--- config.mk ---
export PLATFORM = asap7
export DESIGN_NAME = stream_mux_n
export DESIGN_NICKNAME = d
export VERILOG_FILES = /design/src/rtl/stream_mux_pkg.sv /design/src/rtl/stream_mux_skid.sv /design/src/rtl/stream_mux_n.sv
export SDC_FILE = /design/constraint.sdc
export NUM_CORES = 1
export LEC_CHECK = 0
export BUFFER_PORTS_ARGS = -buffer_cell BUFx4_ASAP7_75t_R
export CAP_MARGIN = 20
export CORE_ASPECT_RATIO = 0.7
export CORE_MARGIN = 1.2
export CORE_UTILIZATION = 35
export CORNER = BC
export CTS_BUF_LIST = BUFx2_ASAP7_75t_R
export DETAILED_ROUTE_END_ITERATION = 12
export PLACE_DENSITY = 0.8
export SYNTH_ARGS = -nofsm -noshare
export SYNTH_HDL_FRONTEND = slang
export SYNTH_SLANG_ARGS = --single-unit
--- constraint.sdc ---
# times in ps, capacitances in fF
create_clock -name MUX_clk -period 180 [get_ports MUX_clk]
set_input_delay 18 -clock MUX_clk [delete_from_list [all_inputs] [get_ports MUX_clk]]
set_output_delay 18 -clock MUX_clk [all_outputs]
set_load 5 [all_outputs]
--- src/rtl/stream_mux_pkg.sv ---
// Shared types and helpers for the N-channel packet-locking stream multiplexer.
package stream_mux_pkg;

    typedef enum logic {
        ST_IDLE = 1'b0,
        ST_LOCK = 1'b1
    } state_t;

    localparam logic MODE_FIXED = 1'b0;
    localparam logic MODE_RR    = 1'b1;

    function automatic int unsigned rr_next(input int unsigned idx, input int unsigned n);
        return (idx + 32'd1 >= n) ? 32'd0 : idx + 32'd1;
    endfunction

endpackage

--- src/rtl/stream_mux_skid.sv ---
// Two-entry register slice; only exists in builds with STREAM_MUX_OUT_REG_EN defined.
`ifdef STREAM_MUX_OUT_REG_EN
module stream_mux_skid #(
    parameter int W = 8
) (
    input  logic         clk,
    input  logic         rst,
    input  logic         in_valid,
    input  logic [W-1:0] in_data,
    output logic         in_ready,
    output logic         out_valid,
    output logic [W-1:0] out_data,
    input  logic         out_ready
);

    logic         skid_valid;
    logic [W-1:0] skid_data;

    // Ready depends only on registered state, breaking the downstream ready path.
    assign in_ready = !skid_valid;

    always_ff @(posedge clk) begin
        if (rst) begin
            out_valid  <= 1'b0;
            out_data   <= '0;
            skid_valid <= 1'b0;
            skid_data  <= '0;
        end else if (!out_valid || out_ready) begin
            if (skid_valid) begin
                out_valid  <= 1'b1;
                out_data   <= skid_data;
                skid_valid <= 1'b0;
            end else begin
                out_valid <= in_valid;
                if (in_valid) out_data <= in_data;
            end
        end else if (in_valid && !skid_valid) begin
            skid_valid <= 1'b1;
            skid_data  <= in_data;
        end
    end

endmodule
`endif

--- src/rtl/stream_mux_n.sv ---
// N-channel valid/ready stream mux with packet locking, fixed or round-robin selection.
// Define STREAM_MUX_OUT_REG_EN to register the output through a 2-entry skid slice.
module stream_mux_n
    import stream_mux_pkg::*;
#(
    parameter int N_CH   = 4,
    parameter int DATA_W = 8,
    parameter int SEL_W  = $clog2(N_CH)
) (
    input  logic                   MUX_clk,
    input  logic                   MUX_rst,
    input  logic                   MUX_en,
    input  logic                   MUX_mode,
    input  logic [SEL_W-1:0]       MUX_sel,
    input  logic [N_CH-1:0]        MUX_in_valid,
    input  logic [N_CH*DATA_W-1:0] MUX_in_data,
    input  logic [N_CH-1:0]        MUX_in_last,
    output logic [N_CH-1:0]        MUX_in_ready,
    output logic                   MUX_out_valid,
    output logic [DATA_W-1:0]      MUX_out_data,
    output logic                   MUX_out_last,
    input  logic                   MUX_out_ready,
    output logic [SEL_W-1:0]       MUX_out_ch,
    output logic                   MUX_busy
);

    state_t            state_q, state_d;
    logic [SEL_W-1:0]  grant_q, rr_ptr_q, cand, rr_idx;
    logic [SEL_W:0]    rr_sum;
    logic              cand_found, lock_act, fwd_ready, in_hs, pkt_end;
    logic              sel_valid, sel_last;
    logic [DATA_W-1:0] sel_data;
    logic [DATA_W-1:0] ch_data [N_CH];

    for (genvar k = 0; k < N_CH; k++) begin : g_unpack
        assign ch_data[k] = MUX_in_data[k*DATA_W +: DATA_W];
    end

    // Reset gates the lock combinationally so the beat on the reset cycle never transfers.
    assign lock_act = (state_q == ST_LOCK) && !MUX_rst;
    assign MUX_busy = lock_act;

    always_comb begin
        cand       = '0;
        cand_found = 1'b0;
        rr_sum     = '0;
        rr_idx     = '0;
        if (MUX_mode == MODE_FIXED) begin
            if ((32'(MUX_sel) < N_CH) && MUX_in_valid[MUX_sel]) begin
                cand       = MUX_sel;
                cand_found = 1'b1;
            end
        end else begin
            for (int unsigned i = 0; i < N_CH; i++) begin
                rr_sum = {1'b0, rr_ptr_q} + (SEL_W+1)'(i);
                if (rr_sum >= (SEL_W+1)'(N_CH)) rr_sum = rr_sum - (SEL_W+1)'(N_CH);
                rr_idx = rr_sum[SEL_W-1:0];
                if (!cand_found && MUX_in_valid[rr_idx]) begin
                    cand       = rr_idx;
                    cand_found = 1'b1;
                end
            end
        end
    end

    always_comb begin
        sel_valid = MUX_in_valid[grant_q];
        sel_last  = MUX_in_last[grant_q];
        sel_data  = ch_data[grant_q];
    end

    assign in_hs   = lock_act && sel_valid && fwd_ready;
    assign pkt_end = in_hs && sel_last;

    always_comb begin
        MUX_in_ready = '0;
        if (lock_act) MUX_in_ready[grant_q] = fwd_ready;
    end

    always_comb begin
        state_d = state_q;
        case (state_q)
            ST_IDLE: if (MUX_en && cand_found) state_d = ST_LOCK;
            ST_LOCK: if (pkt_end) state_d = ST_IDLE;
            default: state_d = ST_IDLE;
        endcase
    end

    always_ff @(posedge MUX_clk) begin
        if (MUX_rst) begin
            state_q  <= ST_IDLE;
            grant_q  <= '0;
            rr_ptr_q <= '0;
        end else begin
            state_q <= state_d;
            if (state_q == ST_IDLE && state_d == ST_LOCK) grant_q <= cand;
            if (pkt_end) rr_ptr_q <= SEL_W'(rr_next(32'(grant_q), N_CH));
        end
    end

`ifdef STREAM_MUX_OUT_REG_EN
    localparam int PW = SEL_W + 1 + DATA_W;
    logic [PW-1:0] skid_out;

    stream_mux_skid #(.W(PW)) u_skid (
        .clk       (MUX_clk),
        .rst       (MUX_rst),
        .in_valid  (lock_act && sel_valid),
        .in_data   ({grant_q, sel_last, sel_data}),
        .in_ready  (fwd_ready),
        .out_valid (MUX_out_valid),
        .out_data  (skid_out),
        .out_ready (MUX_out_ready)
    );

    assign {MUX_out_ch, MUX_out_last, MUX_out_data} = skid_out;
`else
    assign fwd_ready     = MUX_out_ready;
    assign MUX_out_valid = lock_act && sel_valid;
    assign MUX_out_data  = lock_act ? sel_data : '0;
    assign MUX_out_last  = lock_act && sel_last;
    assign MUX_out_ch    = lock_act ? grant_q : '0;
`endif

endmodule

==> out/results.ini, run 1 <==
[pwr]
p_comb_share_pct=64.9
peakVddDrop_mv=3.37
swShare_pct=32.4
internal_power_uw=183
p_leak_nw=16.8
switching_power_uw=87.6
power.density_nw_per_um2=12500
p_seq_share_pct=17.9
p_clk_share_pct=17.2

[setup_path]
critPathLaunchType=register
critical_path.endpoint_type=output pin
cp_data_required_time_ps=162
crit_chain=BUFx3 -> BUFx6f -> AND2x2 -> AO21x1 -> OR2x2 -> OA211x2 -> BUFx6f
path_class=reg -> out
cpMostUsedCell=BUFx6f
crit_path_max_fanout=6
slowest_stage=DFFHQNx1
max_stage_delay_ps=37
arrival_ps=188

[drt]
routed_via_density=6.30
via_count=1512
first_iter_violations=17
ant_nets=0
drc=0
wl_um=423
post_drt_wl_per_cell_um=1.76
detail_route.first_pass.iterations=3

[floorplan]
initial_utilization_pct=36.7
die_area_um2=71.5
rows=18
core_area_um2=34.6
die_h_um=7.44
die_w_um=9.60
pin_count=64

[grt]
gr-total-overflow=0
grt_pass1_vias=1516
top_usage_layer=M2
grt_util_m3_pct=13.8
track_usage_pct=7.26
groute.layer.m2.usage_pct=15.8
grt_max_degree=19
grt_pass1_wl_um=681
m4_usage_pct=2.62

[clock_network]
clock_latency_ps=26
htree_num_levels=1
cts_buffers=3
cts_hold_repair.buffers=0
cts_tree=done
ctsLongestPathBuffers=2
cts.sink_count=5
cts-root-buf=BUFx2
clkSlewWorstSetupHoldPaths_ps=9

[synthesis]
syn_area_um2=12.7
synth_area_per_cell_um2=0.0978
synth_ff_type=DFFHQNx1
seq_area_frac_synth_pct=11.5
syn_nets=177
ys_warn_count=1
synth-seq-cells=5
synthArstFlopShare_pct=0
syn-instance-count=130
synth.distinct_cells=24

[cells_and_area]
syn2layout_area_growth_pct=70.6
num_antenna_cells=0
fin_nets=252
drive_gt1_share_pct=66.7
final_cells=240

[status]
status=complete, but fails checks
failed_checks=setup timing

[placement]
placedCellCount=234
gp_congestion=0.529
io_buffer_count=63
dp_hpwl_um=365

[timing]
min_period_ps=206
hold_viol=0
slew_headroom_pct=88.9
max_slew.worst_pin.slew_ps=35.7
rsz0062_at_grt=true
fin_crit_sh_pct=114
fmax_mhz=4860
timing.hold.ws_ps=4.95
layout_setup_ws_ps=-25.8
setup_viol=13
slew_viol_final=0
clock_skew_ps=1.05
tns_ps=-227

[hold_path]
hold_path_class=in -> reg

[flow_run]
maxCapViolCount=0

## metal layers
| metal | routed length, µm | vias to the layer above | share of wire, % |
|---|---|---|---|
| M1 | - | 607 | - |
| M2 | 148 | 742 | 35 |
| M3 | 195 | 121 | 46 |
| M4 | 46 | 42 | 11 |
| M5 | 33 | 0 | 7.8 |
| M6 | 0 | 0 | 0 |
| M7 | 0 | - | 0 |
## path summary, 6_finish.rpt
check | from | endpoint | slack, ps | cells after the start
max | grant_q[0] | MUX_out_data[6] | -26 | 7
min | MUX_rst | grant_q[1] | 5 | 2
max reg2reg | grant_q[0] | rr_ptr_q[0] | -4 | 6
min reg2reg | rr_ptr_q[1] | rr_ptr_q[1] | 65 | 2
## critical path: cells and delay by family, from the launching register on
family | cells | cell delay [ps]
buf+inv | 3 | 51
compound gates | 2 | 41
flops | 1 | 37
simple gates | 2 | 30
## power groups by stage
| stage | Clock, mW | Sequential (mW) | Combinational (mW) |
|---|---|---|---|
| 2_1_floorplan | 0 | 0.0505 | 0.100 |
| 3_3_place_gp | 0 | 0.0494 | 0.165 |
| 3_5_place_dp | 0 | 0.0496 | 0.167 |
| 4_1_cts | 0.0464 | 0.0486 | 0.172 |
| 5_1_grt | 0.0488 | 0.0487 | 0.183 |
| 6_report | 0.0465 | 0.0485 | 0.175 |
## placed cells by master (no fill, tap or decap), drive strengths merged, types with 2 or more instances in the layout
cell / netlist / routed
AND2: 23 / 23
AND4: 3 / 3
AO21: 22 / 22
AO32: 2 / 2
BUF: 7 / 81
DFFHQN: 5 / 5
INV: 17 / 17
NAND2: 9 / 9
OA211: 17 / 17
OR2: 9 / 9
OR3: 5 / 5
OR4: 2 / 2
## flip-flops by register name, indices dropped and copies added, names as in the netlist
register and cells:
grant_q 2, rr_ptr_q 2, state_q 1
## cell usage after synthesis (all sizes together), types with 2 or more instances
cell,n,area (µm²)
AO21,22,1.92
OR4,2,0.204
BUF,7,0.598
OR3,5,0.437
AO32,2,0.233
DFFHQN,5,1.46
AND4,3,0.306
OA211,17,1.98
NAND2,9,0.787
OR2,9,0.787
AND2,23,2.01
INV,17,0.758
## metrics by stage
stage               cell area (µm²)  setup WS [ps]  util [%]  total power, mW
finish                         21.7          -25.8      62.6            0.270
global route                   21.7          -32.4      62.6            0.280
CTS                            21.4          -25.9      61.9            0.267
detailed placement             20.8          -6.91      59.9            0.217
global placement               20.8          -2.76      59.9            0.214
floorplan                      12.7         -0.532         -            0.151
## area by class of cell
cell class | count | area (µm²)
timing repair buffer | 77 | 8.09
multi-input combinational | 101 | 10.0
sequential | 5 | 1.46
tap | 36 | 1.05
fill | 204 | 12.9
inverter | 17 | 0.787
clock buffer | 4 | 0.292
## cells by family after synthesis
family / Yosys count / share of synthesized area [%]
xor+xnor: 1 / 1.26
simple gates: 54 / 38.1
compound gates: 46 / 38.5
buf+inv: 24 / 10.7
flops: 5 / 11.5
## what timing repair did
action                                  in CTS  in global routing
resized for setup                           15                  2
setup buffers                                0                  2
pin swaps                                    2                  3
endpoints found under the setup margin      15                 16
Note: power is estimated with default switching activity, not from simulation.
==> inputs of run 2 (changes only) <==
--- a/config.mk
+++ b/config.mk
@@ -6,5 +6,4 @@
 export NUM_CORES = 1
 export LEC_CHECK = 0
-export BUFFER_PORTS_ARGS = -buffer_cell BUFx4_ASAP7_75t_R
 export CAP_MARGIN = 20
 export CORE_ASPECT_RATIO = 0.7
@@ -14,5 +13,6 @@
 export CTS_BUF_LIST = BUFx2_ASAP7_75t_R
 export DETAILED_ROUTE_END_ITERATION = 12
-export PLACE_DENSITY = 0.8
+export DONT_BUFFER_PORTS = 1
+export PLACE_DENSITY = 0.63
 export SYNTH_ARGS = -nofsm -noshare
 export SYNTH_HDL_FRONTEND = slang
--- a/constraint.sdc
+++ b/constraint.sdc
@@ -3,3 +3,3 @@
 set_input_delay 18 -clock MUX_clk [delete_from_list [all_inputs] [get_ports MUX_clk]]
 set_output_delay 18 -clock MUX_clk [all_outputs]
-set_load 5 [all_outputs]
+set_load 10 [all_outputs]
==> run 2 against run 1 <==
The flow still finishes with violations (setup timing); die area is the same; total power shrank 13%; register-to-register slack lost 11 ps; combinational power shrank 21%; clock power shrank 1%; cell area shrank 25%; first-iteration DRC count grew to 2.8 times the previous value; via count shrank 16%; global-route usage shrank 1.5 points; non-clock buffer count shrank 55; critical endpoint unchanged; highest routed layer unchanged.
==> out/results.ini, run 2 (same netlist as run 1, synthesis figures left out) <==
[status]
status=complete, but fails checks
failed_checks=setup timing

[pwr]
p_leak_nw=12.6
p_comb_share_pct=59.5
internal_power_uw=148
switching_power_uw=86.5
power.density_nw_per_um2=14500
peakVddDrop_mv=3.70
swShare_pct=36.9
p_seq_share_pct=20.9
p_clk_share_pct=19.6

[timing]
setup_viol=13
clock_skew_ps=1.11
timing.hold.ws_ps=5.38
layout_setup_ws_ps=-21.1
slew_viol_final=0
rsz0062_at_grt=true
fmax_mhz=4970
min_period_ps=201
hold_viol=0
max_slew.worst_pin.slew_ps=38.5
slew_headroom_pct=88.0
fin_crit_sh_pct=112

[clock_network]
ctsLongestPathBuffers=2
cts_tree=done
htree_num_levels=1
cts_buffers=3
cts-root-buf=BUFx2
clkSlewWorstSetupHoldPaths_ps=9
clock_latency_ps=26
cts.sink_count=5

[setup_path]
path_class=reg -> out
crit_chain=BUFx6f -> BUFx6f -> AND2x4 -> AO21x1 -> OR2x2 -> OA211x2
cpMostUsedCell=BUFx6f
crit_path_max_fanout=3
arrival_ps=183
critical_path.endpoint_type=output pin
slowest_stage=DFFHQNx1
critPathLaunchType=register
cp.buffers_inverters=2
cp_data_required_time_ps=162
path_delay_family=compound AO/OA/AOI/OAI gates
max_stage_delay_ps=42

[drt]
via_count=1266
detail_route.first_pass.iterations=4
dr_wl_m4_um=41
first_iter_violations=48
wl_um=357
ant_nets=0
highest_layer=M5
wl_m2_um=112
wl_m3_um=156
post_drt_wl_per_cell_um=1.93
routed_via_density=6.84
drc=0

[cells_and_area]
stdcell_area_um2=16.2
reg.largest.list=grant_q (2), rr_ptr_q (2), state_q (1)
fin_nets=197
layout_commonest_cell=AO21x1
num_antenna_cells=0
drive_gt1_share_pct=54.4
final_cell_mix=22 x AO21x1, 21 x AND2x2, 17 x OA211x2
syn2layout_area_growth_pct=27.3
fill_cells=180

[floorplan]
initial_utilization_pct=36.7
die_w_um=9.60
pin_count=64
core_area_um2=34.6
rows=18
die_h_um=7.44
die_area_um2=71.5

[placement]
gp_congestion=0.517
place_area_um2=15.0
dp_hpwl_um=292
io_buffer_count=0

[flow_run]
maxCapViolCount=0

[grt]
grt_max_degree=20
grt_pass1_wl_um=534
track_usage_pct=5.80
grt_pass1_vias=1236
gr-total-overflow=0

[hold_path]
hold_path_class=in -> reg

==> run 2: cell types whose count changed in the layout (fill, tap and decap cells not counted), sizes merged <==
cell / delta
BUF: -55
==> run 2: layout make-up <==
| type | instances | area (µm²) | area share [%] |
|---|---|---|---|
| multi-input cells | 101 | 10.0 | 61.9 |
| repair buffers | 22 | 2.54 | 15.7 |
| flip-flops and latches | 5 | 1.46 | 9.01 |
| well taps | 36 | 1.05 | 6.49 |
| inverters | 17 | 0.831 | 5.14 |
| clock buffers | 4 | 0.292 | 1.80 |
==> run 2: path summary, 6_finish.rpt <==
kind / end / from / slack [ps] / cells past startpoint
worst max-delay path: MUX_out_data[6] / grant_q[0] / -21 / 6
worst min-delay path: state_q / MUX_rst / 5 / 2
worst max register to register: rr_ptr_q[0] / grant_q[0] / -15 / 7
worst min register to register: state_q / state_q / 63 / 2
==> run 2: through the flow <==
stage	power [mW]	cells	worst slack, ps	TNS [ps]	util (%)
detailed placement	0.177	175	-2.87	-15.4	43.3
CTS	0.232	184	-20.7	-202	46.2
floorplan	0.163	130	-1.35	-3.41	-
finish	0.235	185	-21.1	-207	46.7
global route	0.242	185	-25.0	-257	46.7
global placement	0.175	175	-1.91	-3.53	43.3
==> run 2: what timing repair did <==
action	CTS	global route
endpoints found under the hold margin	1	0
setup buffers	3	1
gates resized for setup	8	3
setup endpoints to repair	12	16
hold buffers	2	0
pin swaps	8	5
==> run 2: power groups by stage <==
stage               sequential, mW  clock (mW)  combinational (mW)
floorplan                   0.0505           0               0.113
global placement            0.0498           0               0.125
detailed placement          0.0499           0               0.127
CTS                         0.0491      0.0462               0.137
global route                0.0492      0.0479               0.145
finish                      0.0491      0.0460               0.139
==> run 2: per-layer routing <==
metal	vias to the layer above	track usage (%)
M2	613	10.6
M3	108	10.4
M5	0	4.45
M7	-	0
M6	0	0
M1	497	-
M4	48	3.38
==> run 2: worst register-to-register path, stage delays in order (launching register included) <==
cell      delay (ps)
DFFHQNx1          43
BUFx6f            16
BUFx6f            15
NAND2x1            8
OA211x2           26
OR5x2             46
NAND2x1           11
OA211x2           21
==> inputs of run 3 (changes only) <==
Settings changed: CORE_ASPECT_RATIO 0.7 to 1.1.
==> run 3 against run 2 <==
The run still ends with setup timing unresolved; total power decreased by 2.3%; cell area shrank 1.5%; maximum frequency up 2.3%; non-clock buffer count shrank 3; clock power is 3% higher; count of clock-buffer cells in the layout is the same; first-iteration DRC count shrank 33%; combinational power is 4% lower; setup slack improved by 4.5 ps; via count up 0.39%; routed wire length up 2.5%; critical path type unchanged; critical endpoint is now MUX_out_data[3]; largest cell class unchanged.
==> out/results.ini, run 3 (same netlist as run 1, synthesis figures left out) <==
[drt]
wl_m2_um=105
detail_route.first_pass.iterations=4
dr_wl_m4_um=44
post_drt_wl_per_cell_um=1.93
wl_m3_um=162
ant_nets=0
drc=0
first_iter_violations=32
via_count=1271
routed_via_density=6.69
wl_um=366

[setup_path]
cp_data_required_time_ps=162
critPathLaunchType=register
max_stage_delay_ps=42
cp.buffers_inverters=1
crit_chain=BUFx6f -> AND2x2 -> AO21x1 -> OR2x2 -> OA211x2
path_delay_family=compound AO/OA/AOI/OAI gates
path_class=reg -> out
crit_path_max_fanout=10
slowest_stage=DFFHQNx1
critical_path.endpoint_type=output pin
arrival_ps=179

[placement]
io_buffer_count=0
placedCellCount=181
dp_hpwl_um=312
gp_congestion=0.488

[flow_run]
maxCapViolCount=0

[cells_and_area]
fin_nets=194
fill_cells=189
reg.largest.list=grant_q (2), rr_ptr_q (2), state_q (1)
final_cell_mix=23 x AND2x2, 22 x AO21x1, 17 x OA211x2
num_antenna_cells=0
drive_gt1_share_pct=52.7
final_cells=190
layout_commonest_cell=AND2x2
syn2layout_area_growth_pct=25.3

[pwr]
peakVddDrop_mv=7.99
switching_power_uw=86.2
swShare_pct=37.6
p_clk_share_pct=20.7
power.density_nw_per_um2=14400
p_comb_share_pct=57.9
p_leak_nw=11.9
p_seq_share_pct=21.4
power_uw=229
internal_power_uw=143

[timing]
setup_viol=16
tns_ps=-154
rsz0062_at_grt=true
slew_headroom_pct=88.0
slew_viol_final=0
fmax_mhz=5090
min_period_ps=197
fin_crit_sh_pct=109
max_slew.worst_pin.slew_ps=38.3
clock_skew_ps=0.918
hold_viol=0
layout_setup_ws_ps=-16.6

[status]
failed_checks=setup timing
status=complete, but fails checks

[grt]
grt_pass1_vias=1332
track_usage_pct=6.30
gr-total-overflow=0
grt_max_degree=16
grt_pass1_wl_um=581

[clock_network]
cts_buffers=3
clock_latency_ps=27
cts.sink_count=5
cts_tree=done
clkSlewWorstSetupHoldPaths_ps=9
cts-root-buf=BUFx2
htree_num_levels=1
ctsLongestPathBuffers=2

[floorplan]
pin_count=64
die_area_um2=71.0
rows=22
core_area_um2=33.7
initial_utilization_pct=37.7
die_h_um=8.72
die_w_um=8.15

[hold_path]
hold_path_class=in -> reg

==> run 3: cell types whose count changed in the layout (fill, tap and decap cells not counted), sizes merged <==
| cell | previous run | this run |
|---|---|---|
| BUF | 26 | 23 |
==> run 3: timing repair <==
item | CTS | global route
endpoints found under the setup margin | 13 | 16
setup buffers | 2 | 1
resized for setup | 4 | 2
hold endpoints to repair | 1 | 0
hold buffers | 2 | 0
pin swaps | 3 | 2
==> run 3: metrics by stage <==
step / util [%] / setup slack (ps) / hold WS, ps / instance area, µm²
2_1_floorplan: - / -1.35 / 14.7 / 12.9
4_1_cts: 46.9 / -17.1 / 4.95 / 15.8
5_1_grt: 47.3 / -20.4 / 5.05 / 15.9
3_3_place_gp: 44.7 / 0.192 / 15.4 / 15.0
6_report: 47.3 / -16.6 / 5.48 / 15.9
3_5_place_dp: 44.7 / -3.45 / 15.5 / 15.0
==> run 3: layout make-up <==
| class | instances | area (µm²) | area share [%] |
|---|---|---|---|
| well taps | 44 | 1.28 | 8.05 |
| repair buffers | 19 | 2.22 | 13.9 |
| flip-flops and latches | 5 | 1.46 | 9.15 |
| clock buffers | 4 | 0.292 | 1.83 |
| multi-input cells | 101 | 9.90 | 62.1 |
| inverters | 17 | 0.787 | 4.94 |
==> run 3: worst paths after layout <==
kind	from	endpoint	slack, ps	depth (start not counted)
max	grant_q[0]	MUX_out_data[3]	-17	5
min	MUX_rst	state_q	5	2
max reg2reg	grant_q[0]	rr_ptr_q[0]	-4	6
min reg2reg	state_q	state_q	62	2
==> run 3: per-layer routing <==
layer / part of all wire, % / track usage, % / vias to the layer above
M7: 0 / 0 / -
M6: 0 / 0 / 0
M5: 14 / 4.64 / 0
M4: 12 / 2.68 / 46
M3: 44 / 12.5 / 120
M2: 29 / 11.1 / 614
M1: - / - / 491
==> run 3: power groups by stage <==
stage	Sequential [mW]	Combinational (mW)	Clock (mW)
after global routing	0.0493	0.138	0.0495
after floorplan	0.0505	0.113	0
after CTS	0.0491	0.131	0.0471
after detailed placement	0.0499	0.125	0
after global placement	0.0499	0.123	0
final	0.0491	0.133	0.0474
